$ cat config.mk
export PLATFORM = asap7
export DESIGN_NAME = piso_tx_arbiter
export DESIGN_NICKNAME = d
export VERILOG_FILES = /design/src/rtl/piso_tx_pkg.sv /design/src/rtl/piso_shift_core.sv /design/src/rtl/piso_tx_arbiter.sv
export SDC_FILE = /design/constraint.sdc
export NUM_CORES = 1
export LEC_CHECK = 0
export BUFFER_PORTS_ARGS = -buffer_cell BUFx2_ASAP7_75t_R
export CAP_MARGIN = 20
export CORE_ASPECT_RATIO = 1.5
export CORE_MARGIN = 1.5
export CORE_UTILIZATION = 50
export CORNER = TC
export DETAILED_ROUTE_END_ITERATION = 12
export GPL_ROUTABILITY_DRIVEN = 0
export PLACE_DENSITY_LB_ADDON = 0.15
export SLEW_MARGIN = 20
export SYNTH_ARGS = -nofsm -noshare
export SYNTH_HDL_FRONTEND = slang
export SYNTH_SLANG_ARGS = --single-unit
$ cat constraint.sdc
# times in ps, capacitances in fF
create_clock -name clk -period 370 [get_ports clk]
set_clock_uncertainty 20 [all_clocks]
set_input_delay 55.5 -clock clk [delete_from_list [all_inputs] [get_ports clk]]
set_output_delay 55.5 -clock clk [all_outputs]
set_load 10 [all_outputs]
$ cat src/rtl/piso_tx_pkg.sv
// Shared types for the PISO transmit arbiter.
// FSM state encoding and counter width helper.
package piso_tx_pkg;

  typedef enum logic [1:0] {
    ST_IDLE,
    ST_SHIFT,
    ST_PARITY
  } state_e;

  function automatic int cnt_width(input int w);
    return $clog2(w + 1);
  endfunction

endpackage

$ cat src/rtl/piso_shift_core.sv
// WIDTH-bit right-shift register, zero fill, LSB out.
// Load and shift are mutually exclusive enables.
module piso_shift_core #(
  parameter int WIDTH = 4
) (
  input  logic             clk,
  input  logic             rst,
  input  logic             load,
  input  logic             shift,
  input  logic [WIDTH-1:0] din,
  output logic             serial_out
);

  logic [WIDTH-1:0] shreg_d;
  logic [WIDTH-1:0] shreg_q;

  always_comb begin
    shreg_d = shreg_q;
    unique case (1'b1)
      load:    shreg_d = din;
      shift:   shreg_d = {1'b0, shreg_q[WIDTH-1:1]};
      default: shreg_d = shreg_q;
    endcase
  end

  always_ff @(posedge clk or negedge rst) begin
    if (!rst) begin
      shreg_q <= '0;
    end else begin
      shreg_q <= shreg_d;
    end
  end

  assign serial_out = shreg_q[0];

endmodule

$ cat src/rtl/piso_tx_arbiter.sv
// Round-robin transmit arbiter over a shared PISO shifter.
// Define PISO_TX_ARB_PARITY_EN to append an even-parity bit.
module piso_tx_arbiter
  import piso_tx_pkg::*;
#(
  parameter int NUM_REQ = 4,
  parameter int WIDTH   = 4
) (
  input  logic                       clk,
  input  logic                       rst,
  input  logic [NUM_REQ-1:0]         req,
  input  logic [NUM_REQ*WIDTH-1:0]   data_in,
  output logic [NUM_REQ-1:0]         ack,
  output logic [$clog2(NUM_REQ)-1:0] grant_id,
  output logic                       serial_out,
  output logic                       serial_valid,
  output logic                       frame_done,
  output logic                       busy
);

  localparam int IDW = $clog2(NUM_REQ);
  localparam int CW  = cnt_width(WIDTH);
  localparam logic [CW-1:0]  LAST_BIT = CW'(WIDTH - 1);
  localparam logic [IDW-1:0] RST_LAST = IDW'(NUM_REQ - 1);
  localparam logic [IDW:0]   NREQ     = (IDW+1)'(NUM_REQ);

  state_e         state_d, state_q;
  logic [IDW-1:0] last_d, last_q;
  logic [IDW-1:0] gid_d, gid_q;
  logic [CW-1:0]  cnt_d, cnt_q;

  logic           found;
  logic [IDW-1:0] win;
  logic [IDW:0]   idx;
  logic [WIDTH-1:0] word;
  logic           load;
  logic           shift;
  logic           sh_bit;

  // Search upward from last_q+1 with wrap; first hit wins.
  always_comb begin
    found = 1'b0;
    win   = last_q;
    idx   = '0;
    for (int i = 1; i <= NUM_REQ; i++) begin
      idx = {1'b0, last_q} + (IDW+1)'(i);
      if (idx >= NREQ) begin
        idx = idx - NREQ;
      end
      if (!found && req[idx[IDW-1:0]]) begin
        found = 1'b1;
        win   = idx[IDW-1:0];
      end
    end
  end

  assign word = data_in[int'(win)*WIDTH +: WIDTH];

`ifdef PISO_TX_ARB_PARITY_EN
  logic par_d, par_q;

  always_ff @(posedge clk or negedge rst) begin
    if (!rst) begin
      par_q <= 1'b0;
    end else begin
      par_q <= par_d;
    end
  end
`endif

  always_comb begin
    state_d = state_q;
    last_d  = last_q;
    gid_d   = gid_q;
    cnt_d   = cnt_q;
    load    = 1'b0;
    shift   = 1'b0;
`ifdef PISO_TX_ARB_PARITY_EN
    par_d   = par_q;
`endif
    unique case (state_q)
      ST_IDLE: begin
        if (found) begin
          load    = 1'b1;
          gid_d   = win;
          last_d  = win;
          cnt_d   = '0;
          state_d = ST_SHIFT;
`ifdef PISO_TX_ARB_PARITY_EN
          par_d   = ^word;
`endif
        end
      end
      ST_SHIFT: begin
        shift = 1'b1;
        cnt_d = cnt_q + CW'(1);
        if (cnt_q == LAST_BIT) begin
`ifdef PISO_TX_ARB_PARITY_EN
          state_d = ST_PARITY;
`else
          state_d = ST_IDLE;
`endif
        end
      end
`ifdef PISO_TX_ARB_PARITY_EN
      ST_PARITY: state_d = ST_IDLE;
`endif
      default: state_d = ST_IDLE;
    endcase
  end

  always_ff @(posedge clk or negedge rst) begin
    if (!rst) begin
      state_q <= ST_IDLE;
      last_q  <= RST_LAST;
      gid_q   <= '0;
      cnt_q   <= '0;
    end else begin
      state_q <= state_d;
      last_q  <= last_d;
      gid_q   <= gid_d;
      cnt_q   <= cnt_d;
    end
  end

  piso_shift_core #(
    .WIDTH(WIDTH)
  ) u_core (
    .clk       (clk),
    .rst       (rst),
    .load      (load),
    .shift     (shift),
    .din       (word),
    .serial_out(sh_bit)
  );

  // Outputs decode registered state only.
  always_comb begin
    ack          = '0;
    serial_out   = 1'b0;
    serial_valid = 1'b0;
    frame_done   = 1'b0;
    unique case (state_q)
      ST_SHIFT: begin
        serial_out   = sh_bit;
        serial_valid = 1'b1;
        if (cnt_q == '0) begin
          ack[gid_q] = 1'b1;
        end
`ifndef PISO_TX_ARB_PARITY_EN
        frame_done = (cnt_q == LAST_BIT);
`endif
      end
`ifdef PISO_TX_ARB_PARITY_EN
      ST_PARITY: begin
        serial_out   = par_q;
        serial_valid = 1'b1;
        frame_done   = 1'b1;
      end
`endif
      default: ;
    endcase
  end

  assign grant_id = gid_q;
  assign busy     = (state_q != ST_IDLE);

endmodule

After elaboration in Yosys (flattened, before gate mapping):

Index checks and enable logic that the tools add are counted.
W data, S select, Z words.

* flip-flop bits (word level): 13
* bits in latches: 0
* memory bits (writable): 0
* memory bits (read-only): 0
* output and inout bits: 10
* word-level logic and storage cells: 79
* memories kept: 0

* $add $sub $neg: 9
* multiply operators: 0
* divide/modulo/power cells: 0
* $lt $le $gt $ge: 10
* eq/ne operators: 4
* shift operators: 1
* mux-type cells: 35
* bitwise gates (word level): 0
* reductions and logical operators: 15

Operator list (count)
* $mux W2: 10
* $shiftx A16 B5 Y4: 1
* $lt A2 B3 Y1 const B: 5
* $mux W1: 14
* $ge A3 B3 Y1 const B: 4
* $bmux W1 S2: 4
* $mux W4: 2
* $pmux W4 S2: 1
* $sub A2 B1 Y2 const B: 4
* $add A2 B2 Y3 const B: 2
* $pmux W3 S2: 1
* $reduce_and A2 Y1: 3
* $reduce_bool A2 Y1: 3
* $logic_and A1 B1 Y1: 4
* $ne A2 B2 Y1 const B: 2
* $pmux W2 S2: 1
* $add A2 B1 Y3 const B: 1
* $add A2 B3 Y3 const B: 1
* $add A3 B1 Y3 const B: 1
* $eq A3 B2 Y1 const B: 1
* $logic_not A1 Y1: 3
* $logic_not A3 Y1: 1
* $mux W3: 1
* $demux W1 S2: 1
* other kinds (3): 3

Longest topological paths before layout:

Gate-level depths: netlist of run 1.

* word-level depth: 18
* gate-level depth with buffers: 8
* mapped depth without buffers: 6

By module:

From an unflattened synthesis of run 1, not the netlist that was laid out.

* cell total of the unflattened synthesis: 109
* area total of the unflattened synthesis: 13.953 um^2

Modules (own cells, without submodules)
* piso_tx_arbiter: instances 1, cells an instance 86, area each 10.206 um^2, seq. area each 3.033 um^2
* piso_shift_core: instances 1, cells an instance 23, area each 3.747 um^2, seq. area each 1.516 um^2

Worst setup path before layout of run 1:

No wires, ideal clock.

* path kind: register -> output
* from: register state_q[0]
* to: output port ack[0]
* arrival time: 265.0 ps
* setup slack: 29.5 ps
* cell stages (with the launch flop): 5
* cells stage by stage: DFFASRHQNx1 > BUFx2 > INVx1 > AND2x2 > AND5x1

* word-level cells in the longest chain between the ends: 2

RTL lines
* start, declared: RTL line piso_tx_arbiter.sv:27 `state_e state_d, state_q;`
* start signal, assigned: RTL line piso_tx_arbiter.sv:119 `state_q <= state_d;`
* $eq A2 B1 Y1: RTL line piso_tx_arbiter.sv:143 `unique case (state_q)`
* $mux W4: RTL line piso_tx_arbiter.sv:143
* end, declared: RTL line piso_tx_arbiter.sv:13 `output logic [NUM_REQ-1:0] ack,`

No other way between the ends.

Worst setup path in the final report of run 1:

Same ends and word-level chain as after synthesis.

==> results of run 1 <==
through the flow:
stage	utilization	worst slack, ps
6_report	0.689	50.2
3_3_place_gp	0.677	69.6
3_5_place_dp	0.677	63.9
4_1_cts	0.689	49.0
5_1_grt	0.689	41.6
2_1_floorplan	-	29.5
routing by layer:
metal | routed length (um) | track usage
M3 | 126 | 0.100
M5 | 17 | 0.0324
M7 | 0 | 0
M2 | 78 | 0.0789
M4 | 25 | 0.0213
M6 | 0 | 0
cells by family (layout without fill, tap and decap cells):
logic type | count (synthesis) | in the layout | synth area share
compound gates | 31 | 31 | 0.298
flops | 12 | 12 | 0.359
simple gates | 33 | 33 | 0.248
other cells | 1 | 12 | 0.00345
buf+inv | 20 | 51 | 0.0920
timing repair:
action / 4_1_cts / 5_1_grt
hold buffers: 1 / 0
endpoints found under the setup margin: 0 / 0
endpoints found under the hold margin: 10 / 0
state kept, by name (all words and copies together), names as in the netlist:
register        count
cnt_q               3
grant_id            2
last_q              2
state_q             1
u_core.shreg_q      4
power groups by stage:
stage | clock (W) | combinational (W) | sequential [W]
6_report | 0.0000195 | 0.000173 | 0.0000889
5_1_grt | 0.0000208 | 0.000181 | 0.0000904
4_1_cts | 0.0000197 | 0.000174 | 0.0000889
3_5_place_dp | 0 | 0.000174 | 0.0000900
3_3_place_gp | 0 | 0.000172 | 0.0000890
2_1_floorplan | 0 | 0.000166 | 0.0000793
how the worst max path moves through the flow:
| stage | slack, ps | start | to | cells past startpoint |
|---|---|---|---|---|
| 2_1_floorplan | 30 | state_q[0] | ack[0] | 4 |
| 4_1_cts | 49 | state_q[0] | ack[0] | 4 |
| 3_5_place_dp | 64 | last_q[1] | u_core.shreg_q[3] | 6 |
| 5_1_grt | 42 | state_q[0] | ack[1] | 4 |
| 3_3_place_gp | 70 | last_q[1] | u_core.shreg_q[3] | 6 |
| 6_report | 50 | state_q[0] | ack[0] | 4 |
worst max-delay path, delay by kind of cell, from the launching register on:
kind                   cells  cell delay [ps]
buffers and inverters      2               64
DFF                        1               63
and+or+nand+nor            2               76
cell usage in the layout (no fill, tap or decap), drive strengths merged:
master / netlist / routed
NAND2: 9 / 9
DFFASRHQN: 12 / 12
AOI211: 1 / 1
AO221: 2 / 2
AND5: 4 / 4
BUF: 5 / 36
OR3: 4 / 4
OR2: 1 / 1
OA211: 3 / 3
AND3: 3 / 3
AO22: 1 / 1
TIEHI: 1 / 12
OR4: 2 / 2
AND2: 8 / 8
OAI21: 5 / 5
NOR2: 2 / 2
OA22: 3 / 3
AO32: 1 / 1
AOI21: 8 / 8
INV: 15 / 15
AO21: 6 / 6
AOI221: 1 / 1
final cells by class:
type / count / share of cell area
inverter: 15 / 0.0396
sequential: 12 / 0.274
tap: 44 / 0.0774
clock buffer: 3 / 0.0132
multi-input combinational: 64 / 0.418
timing repair buffer: 33 / 0.146
tie: 12 / 0.0317
==> summary.txt, run 1 <==
Run status
  – Outcome: completed

Routing
  – WL/cell: 1.36 um
  – Router iterations before antenna repair: 4
  – Vias: 994
  – Final ANT Viol Nets: 0
  – Avg Vias per Cell: 5.43
  – Total Wirelength: 248 um
  – DRT iter0 DRCs: 10
  – Drt drc: 0

Power
  – Share of total power in sequential cells: 0.316
  – Internal power: 0.000138 W
  – Worst VDD drop: 5.83 mV
  – Comb power frac: 0.615
  – Total Power: 0.000282 W
  – Leakage power: 11.0 nW
  – Clock group share of total power: 0.069
  – Power density over cell area: 17000 nW/um^2
  – Sw Ratio: 0.509
  – P_sw: 0.000143 W

Job
  – Max-Cap Viols: 0

Yosys
  – Synth Flop Type: DFFASRHQNx1
  – Ys Warns: 1
  – Syn_area_per_cell: 0.131 um^2
  – Area share of the largest cell type after synthesis: 0.359
  – Commonest cells post-synth: INVx1 (15), DFFASRHQNx1 (12), AOI21x1 (8), NAND2x1 (8), AND2x2 (7)
  – Syn Std Cell Area: 12.7 um^2
  – Most used standard cell by instance count after synthesis: INVx1
  – Seq/Total Area, Yosys: 0.359
  – Mapped Cells: 97
  – Synth area leader: DFFASRHQNx1
  – FF+latch count, synth: 12
  – Netlist cell types: 25
  – Top post-synthesis cells by area: DFFASRHQNx1 (36%), AOI21x1 (7.4%), NAND2x1 (5.5%), INVx1 (5.2%), AND2x2 (4.8%)
  – Ys async rst share: 1.00

Floorplan
  – Core ar.: 24.1 um^2
  – Die Span Y: 9.17 um
  – Width of the die: 7.11 um
  – Row Count: 22
  – Die ar.: 65.2 um^2
  – Boundary Pins: 32
  – Starting Density: 0.527

Finish
  – Total Nets Final: 163
  – Multi-input logic area: 6.93 um^2
  – Antenna Cells: 0
  – Share of cells above drive strength 1: 0.388
  – Syn-to-layout area delta: 30.7%
  – Fin cells: 183
  – Register cell area after layout: 4.55 um^2
  – Final-layout fill cell count: 155
  – Final instance area: 16.6 um^2

Timing
  – Final setup vio count: 0
  – Final Hold Violating Endpoints: 0
  – Final worst-path cycle share: 0.864
  – Hold slack: 9.86 ps
  – Peak Freq: 3.13 GHz
  – Setup TNS Final: 0 ps
  – Slew Viols, Final: 0
  – Slew margin rel.: 0.735
  – Worst Max-Slew Pin Slew: 85.0 ps
  – RSZ-0062 raised after global routing: false
  – Shortest period the worst path allows: 320 ps

Setup path
  – Crit. End Element: output pin
  – Critical Path, Cell by Cell: INVx1 > AND2x2 > AND5x1 > BUFx2
  – Max FO, Critical Path: 6
  – Worst path max stage delay: 63 ps
  – CP Data Required Time: 295 ps
  – Worst R2R Start: last_q[1]
  – Reg2reg path depth: 6
  – Data arrival, critical path: 244 ps
  – Critical R2R Capture: u_core.shreg_q[3]
  – Slowest cell on crit path: DFFASRHQNx1
  – Startpoint type of the worst setup path: flop
  – R2R setup slack: 60 ps
  – CP Class: reg -> out

Worst hold path
  – Worst hold path type: in -> async

Clock network
  – CTS tree: done
  – Clock-pin slew on the worst setup and hold paths: 20 ps
  – Clock latency on the worst-skew pair: 39 ps
  – # Post-CTS Setup Buffers: 0
  – CTS buffer count: 3
  – Post_cts resized: 0
  – Clock sink count: 12
  – CTS Buffer Depth: 2
  – CTS H-tree lvls: 1
  – Root buf cell: BUFx2

Global route
  – Largest net degree at the start of global routing: 13
  – First-pass GRT wire length: 413 um
  – GR Overflow Total: 0
  – Vias in the first global route: 979
  – Total Routing Usage GR: 0.0480

Placement
  – Post-DP HPWL: 223 um
  – Post-placement cell area: 16.3 um^2
  – Post-Place Cells: 179
  – Buffers on Ports: 31
Power figures use the tool's default switching activity.
==> run 2, diff against run 1 <==
- SYNTH_HIERARCHICAL: unset -> 1
- SYNTH_MINIMUM_KEEP_SIZE: unset -> 0
==> run 2 against run 1 <==
Against the previous run: first-iteration DRC count rose to 5.1 times the previous value; combinational power rose by 28%; largest cell class unchanged; clock-buffer cell count did not move; final area rose by 7.1%; clock power rose by 2%; via count rose by 6.2%; register-to-register slack got worse by 11 ps; sequential cell count did not move; non-clock buffer count did not move; worst hold slack got worse by 0.41 ps.
==> summary.txt, run 2 <==
Run status
  – Outcome: completed

Routing
  – DRT iter0 DRCs: 51 (+41)
  – Routed length on M2: 83 um (+6.4%)
  – M4 WL: 29 um (+16%)
  – Drt drc: 0 (unchanged)
  – Avg Vias per Cell: 5.42 (-0.30%)
  – Vias: 1056 (+6.2%)
  – WL/cell: 1.38 um (+1.8%)
  – Routed wl M3: 143 um (+13%)
  – Total Wirelength: 269 um (+8.5%)
  – Final ANT Viol Nets: 0 (unchanged)
  – Router iterations before antenna repair: 2 (-2)

Timing
  – Final worst-path cycle share: 0.900 (+0.0356)
  – Slew margin rel.: 0.790 (+0.0557)
  – Final Hold Violating Endpoints: 0 (unchanged)
  – Worst Max-Slew Pin Slew: 67.1 ps (-17.8 ps)
  – Setup TNS Final: 0 ps (unchanged)
  – RSZ-0062 raised after global routing: false
  – Peak Freq: 3.00 GHz (-4.0%)
  – Final setup vio count: 0 (unchanged)
  – Slew Viols, Final: 0 (unchanged)
  – Shortest period the worst path allows: 333 ps (+13.2 ps)

Clock network
  – Clock sink count: 12 (unchanged)
  – CTS H-tree lvls: 1 (unchanged)
  – CTS Buffer Depth: 2 (unchanged)
  – Clock latency on the worst-skew pair: 40 ps (about the same)
  – CTS buffer count: 3 (unchanged)
  – Post_cts resized: 0 (unchanged)
  – CTS tree: done
  – # Post-CTS Setup Buffers: 0 (unchanged)
  – Root buf cell: BUFx2
  – Clock-pin slew on the worst setup and hold paths: 21 ps (about the same)
  – Hold-fix buffers at CTS: 1 (unchanged)

Yosys
  – Syn_area_per_cell: 0.128 um^2 (-2.1%)
  – Commonest cells post-synth: AND3x1 (12), DFFASRHQNx1 (12), OA21x2 (11), INVx1 (10), NOR2x1 (8)
  – Syn Std Cell Area: 14.0 um^2 (+10%)
  – Ys async rst share: 1.00 (unchanged)
  – Netlist cell types: 26 (+4.0%)
  – Synth area leader: DFFASRHQNx1
  – FF+latch count, synth: 12 (unchanged)
  – Mapped Cells: 109 (+12%)
  – Area share of the largest cell type after synthesis: 0.326 (-0.0326)
  – Top post-synthesis cells by area: DFFASRHQNx1 (33%), OA21x2 (8.0%), AND3x1 (7.5%), AOI21x1 (5.0%), NOR2x1 (5.0%)
  – Ys Warns: 33 (+32)
  – Seq/Total Area, Yosys: 0.326 (-0.0326)
  – Synth Flop Type: DFFASRHQNx1

Setup path
  – Data arrival, critical path: 257 ps (+13 ps)
  – Critical Path, Cell by Cell: INVx1 > AND4x1 > AND3x1 > BUFx2
  – Top cell family by delay on the critical path: flip-flops
  – CP Class: reg -> out
  – Worst Path Buf+Inv: 2 (unchanged)
  – CP Depth: 4 (unchanged)
  – Slowest cell on crit path: DFFASRHQNx1
  – CP Data Required Time: 295 ps (about the same)
  – Crit. End Element: output pin
  – Max FO, Critical Path: 5 (-1)
  – Startpoint type of the worst setup path: flop
  – Worst path max stage delay: 84 ps (+21 ps)
  – Reg2reg path depth: 7 (+1)

Floorplan
  – Die Span Y: 9.47 um (+3.3%)
  – Starting Density: 0.527 (-0.000602)
  – Boundary Pins: 32 (unchanged)
  – Die ar.: 69.3 um^2 (+6.2%)
  – Row Count: 23 (+4.5%)
  – Core ar.: 26.5 um^2 (+10%)
  – Width of the die: 7.31 um (+2.8%)

Global route
  – First-pass GRT wire length: 457 um (+11%)
  – Vias in the first global route: 1079 (+10%)
  – Total Routing Usage GR: 0.0515 (+0.00356)
  – GR Overflow Total: 0 (unchanged)
  – Largest net degree at the start of global routing: 14 (+1)

Placement
  – Post-placement cell area: 17.5 um^2 (+7.3%)
  – Buffers on Ports: 31 (unchanged)
  – Post-DP HPWL: 234 um (+5.1%)

Finish
  – Share of cells above drive strength 1: 0.423 (+0.0343)
  – Max reg flops: 4 (unchanged)
  – Largest register by flop count: u_core/shreg_q
  – Total Nets Final: 173 (+6.1%)
  – Syn-to-layout area delta: 27.3%
  – Antenna Cells: 0 (unchanged)
  – Largest regs: u_core/shreg_q: 4 flops, cnt_q: 3 flops
  – Final instance area: 17.8 um^2 (+7.1%)
  – Most frequent cells in the layout: BUFx2 (35), AND3x1 (12), DFFASRHQNx1 (12), TIEHIx1 (12), OA21x2 (11)
  – Commonest non-fill, non-tap cell in the layout: BUFx2

Job
  – Max-Cap Viols: 0 (unchanged)

Power
  – Power density over cell area: 18400 nW/um^2 (+8.3%)
  – Leakage power: 12.3 nW (+12%)
  – Worst VDD drop: 6.77 mV (+16%)

Worst hold path
  – Worst hold path type: in -> async
-- run 2: cell types whose count changed after synthesis, moves of 3 or more --
cell / change
OA211x2: -3
AND5x1: -4
AND2x2: -4
OA31x2: +3
OA21x2: +11
AND2x4: +3
INVx1: -5
NOR2x1: +6
AND3x1: +9
OAI21x1: -5
OA22x2: -3
OR4x1: +3
-- run 2: final timing paths --
kind | startpoint | endpoint | slack [ps]
worst min-delay path | rst | cnt_q[2] | 9
worst min register to register | cnt_q[2] | cnt_q[2] | 40
min in group clk | cnt_q[2] | cnt_q[2] | 40
max in group asynchronous | rst | last_q[0] | 282
worst max-delay path | state_q[0] | ack[3] | 37
worst max register to register | last_q[1] | u_core/shreg_q[2] | 49
-- run 2: power breakdown --
| group | internal [W] | total, W | switching [W] | leakage, nW |
|---|---|---|---|---|
| sequential | 0.0000624 | 0.0000854 | 0.0000231 | 2.10 |
| clock | 0.00000837 | 0.0000199 | 0.0000115 | 0.205 |
| combinational | 0.0000951 | 0.000222 | 0.000127 | 10.0 |
| total | 0.000166 | 0.000327 | 0.000161 | 12.3 |
-- run 2: layout make-up --
type,instances,area (um^2)
Sequential cell,12,4.55
Clock buffer,3,0.219
Timing Repair Buffer,33,2.42
Tie cell,12,0.525
Inverter,11,0.496
Tap cell,46,1.34
Fill cell,167,8.73
Multi-Input combinational cell,78,8.21
-- run 2: cell families after synthesis --
| logic type | share of synthesized area |
|---|---|
| and+or+nand+nor | 0.327 |
| AOI/OAI and AO/OA | 0.250 |
| buffers and inverters | 0.0794 |
| DFF | 0.326 |
| other | 0.00627 |
| xor gates and xnor gates | 0.0115 |
-- run 2: layer usage --
layer / up-vias / part of all wire / GRT usage
M1: 441 / - / -
M2: 548 / 0.31 / 0.0882
M3: 53 / 0.53 / 0.113
M4: 14 / 0.11 / 0.0243
M5: 0 / 0.048 / 0.0237
M6: 0 / 0 / 0
M7: - / 0 / 0
-- run 2: stage by stage --
step	worst slack, ps	utilization	hold WS [ps]	total power, W	instances
detailed placement	53.0	0.659	41.0	0.000309	191
finish	37.1	0.670	9.45	0.000327	195
CTS	37.7	0.670	9.30	0.000329	195
global route	27.3	0.670	9.88	0.000339	195
global placement	57.4	0.659	40.7	0.000306	191
floorplan	21.0	-	8.83	0.000288	119
-- run 2: worst register-to-register path: cells and delay by family (launching register included) --
kind / cells / stage delay (ps)
and+or+nand+nor: 3 / 107
buffers and inverters: 1 / 27
DFF: 1 / 78
AOI/OAI and AO/OA: 3 / 72
==> run 3, diff against run 2 <==
- CTS_BUF_LIST: unset -> BUFx8_ASAP7_75t_R BUFx16f_ASAP7_75t_R
- clock period: 370 -> 360 ps (I/O delays scaled with it)
==> run 3 against run 2 <==
Against the previous run: routed wire length did not move; critical path depth did not move; clock-buffer cell count did not move; final cell count did not move; die area did not move; total power rose by 9.0%; non-clock buffer count did not move; sequential power rose by 3.4%; highest routed layer unchanged; global-route usage fell by 0.072 points; sequential share of layout area fell by 0.43 points; clock power rose by 100%.
==> summary.txt, run 3 (synthesis results as in run 2) <==
Run status
  – Outcome: completed

Timing
  – Post-route worst setup slack: 31.1 ps (-6.00 ps)
  – Shortest period the worst path allows: 329 ps
  – Final setup vio count: 0 (unchanged)
  – Peak Freq: 3.04 GHz
  – Slew margin rel.: 0.791 (about the same)
  – Slew Viols, Final: 0 (unchanged)
  – Final worst-path cycle share: 0.914
  – Worst Max-Slew Pin Slew: 67.0 ps (-0.129 ps)
  – Final Hold Violating Endpoints: 0 (unchanged)
  – Setup TNS Final: 0 ps (unchanged)
  – RSZ-0062 raised after global routing: false

Floorplan
  – Die Span Y: 9.47 um (unchanged)
  – Starting Density: 0.527 (unchanged)
  – Width of the die: 7.31 um (unchanged)
  – Core ar.: 26.5 um^2 (unchanged)
  – Row Count: 23 (unchanged)
  – Boundary Pins: 32 (unchanged)
  – Die ar.: 69.3 um^2 (unchanged)

Finish
  – Largest register by flop count: u_core/shreg_q
  – Share of cells above drive strength 1: 0.423 (unchanged)
  – Most frequent cells in the layout: BUFx2 (32), AND3x1 (12), DFFASRHQNx1 (12), TIEHIx1 (12), OA21x2 (11)
  – Antenna Cells: 0 (unchanged)
  – Commonest non-fill, non-tap cell in the layout: BUFx2
  – Max reg flops: 4 (unchanged)
  – Total Nets Final: 173 (unchanged)
  – Largest regs: u_core/shreg_q: 4 flops, cnt_q: 3 flops
  – Syn-to-layout area delta: 29.5%

Routing
  – Router iterations before antenna repair: 2 (unchanged)
  – DRT iter0 DRCs: 19 (-63%)
  – Drt drc: 0 (unchanged)
  – WL/cell: 1.38 um (unchanged)
  – Vias: 1073 (+1.6%)
  – Final ANT Viol Nets: 0 (unchanged)
  – Avg Vias per Cell: 5.50 (+1.6%)
  – Total Wirelength: 269 um (unchanged)

Setup path
  – CP Class: reg -> out
  – CP Data Required Time: 286 ps (-9 ps)
  – Data arrival, critical path: 255 ps (-3 ps)
  – Slowest cell on crit path: DFFASRHQNx1
  – Crit. End Element: output pin
  – Worst path max stage delay: 80 ps (-3 ps)
  – Startpoint type of the worst setup path: flop
  – Worst Setup SP: state_q[0]
  – Critical Path, Cell by Cell: INVx1 > AND4x1 > AND3x1 > BUFx2
  – Worst R2R Start: last_q[1]
  – Max FO, Critical Path: 5 (unchanged)

Power
  – Internal power: 0.000190 W (+15%)
  – Power density over cell area: 19700 nW/um^2 (+7.1%)
  – Worst VDD drop: 9.67 mV (+43%)
  – Share of total power in sequential cells: 0.248 (-0.013)
  – Comb power frac: 0.639 (-0.039)
  – Sw Ratio: 0.466 (-0.0272)
  – Clock group share of total power: 0.114 (+0.053)
  – Leakage power: 12.8 nW (+4.1%)
  – P_sw: 0.000166 W (+3.0%)

Clock network
  – Root buf cell: BUFx8
  – CTS Buffer Depth: 2 (unchanged)
  – Clock latency on the worst-skew pair: 42 ps (+2 ps)
  – CTS tree: done
  – Clock-pin slew on the worst setup and hold paths: 11 ps (-10 ps)
  – CTS buffer count: 3 (unchanged)
  – CTS H-tree lvls: 1 (unchanged)
  – Clock sink count: 12 (unchanged)

Placement
  – Buffers on Ports: 31 (unchanged)
  – Place WS: 44.7 ps (-8.33 ps)
  – Post-DP HPWL: 233 um (-0.43%)

Global route
  – GR Overflow Total: 0 (unchanged)
  – Total Routing Usage GR: 0.0508 (-0.000723)
  – Largest net degree at the start of global routing: 14 (unchanged)
  – Vias in the first global route: 1052 (-2.5%)
  – First-pass GRT wire length: 452 um (-1.1%)

Job
  – Max-Cap Viols: 0 (unchanged)

Worst hold path
  – Worst hold path type: in -> async
-- run 3: stage by stage --
stage / area (um^2) / hold WS (ps) / util / instances / total power, W
2_1_floorplan: 14.4 / 7.33 / - / 119 / 0.000296
3_3_place_gp: 17.5 / 40.4 / 0.659 / 191 / 0.000314
3_5_place_dp: 17.5 / 40.3 / 0.659 / 191 / 0.000317
4_1_cts: 18.1 / 11.2 / 0.682 / 195 / 0.000358
5_1_grt: 18.1 / 11.9 / 0.682 / 195 / 0.000370
6_report: 18.1 / 10.9 / 0.682 / 195 / 0.000356
-- run 3: power groups by stage --
stage / Sequential, W / Clock [W] / Combinational (W)
after floorplan: 0.0000828 / 0 / 0.000214
after global placement: 0.0000881 / 0 / 0.000226
after detailed placement: 0.0000890 / 0 / 0.000228
after CTS: 0.0000883 / 0.0000412 / 0.000229
after global routing: 0.0000897 / 0.0000425 / 0.000238
final: 0.0000883 / 0.0000405 / 0.000228
-- run 3: what timing repair did --
| action | CTS | global route |
|---|---|---|
| hold buffers | 1 | 0 |
| setup endpoints to repair | 0 | 0 |
| setup buffers | 0 | 0 |
| gates resized for setup | 0 | 0 |
| hold endpoints to repair | 10 | 0 |
-- run 3: cell type report --
cell class                 instances  area [um^2]
tap                               46         1.34
sequential                        12         4.55
fill                             145         8.43
tie                               12        0.525
multi-input combinational         78         8.21
clock buffer                       3        0.525
inverter                          11        0.496
timing repair buffer              33         2.42
-- run 3: critical path, delay by kind of cell (launching register included) --
kind | cells | cell delay [ps]
AND/OR/NAND/NOR | 2 | 70
buffers and inverters | 2 | 60
flip-flops | 1 | 80
-- run 3: routing by layer --
metal,routed length (um),share of wire,track usage
M7,0,0,0
M6,0,0,0
M5,17,0.063,0.0279
M4,28,0.10,0.0268
M3,134,0.50,0.103
M2,89,0.33,0.0912
-- run 3: worst paths after layout --
check | endpoint | slack, ps | depth (start not counted)
max | ack[3] | 31 | 4
min | cnt_q[2] | 11 | 2
max reg2reg | u_core/shreg_q[2] | 41 | 7
min reg2reg | cnt_q[2] | 42 | 1
max in group asynchronous | last_q[1] | 275 | 2
min in group clk | cnt_q[2] | 42 | 1
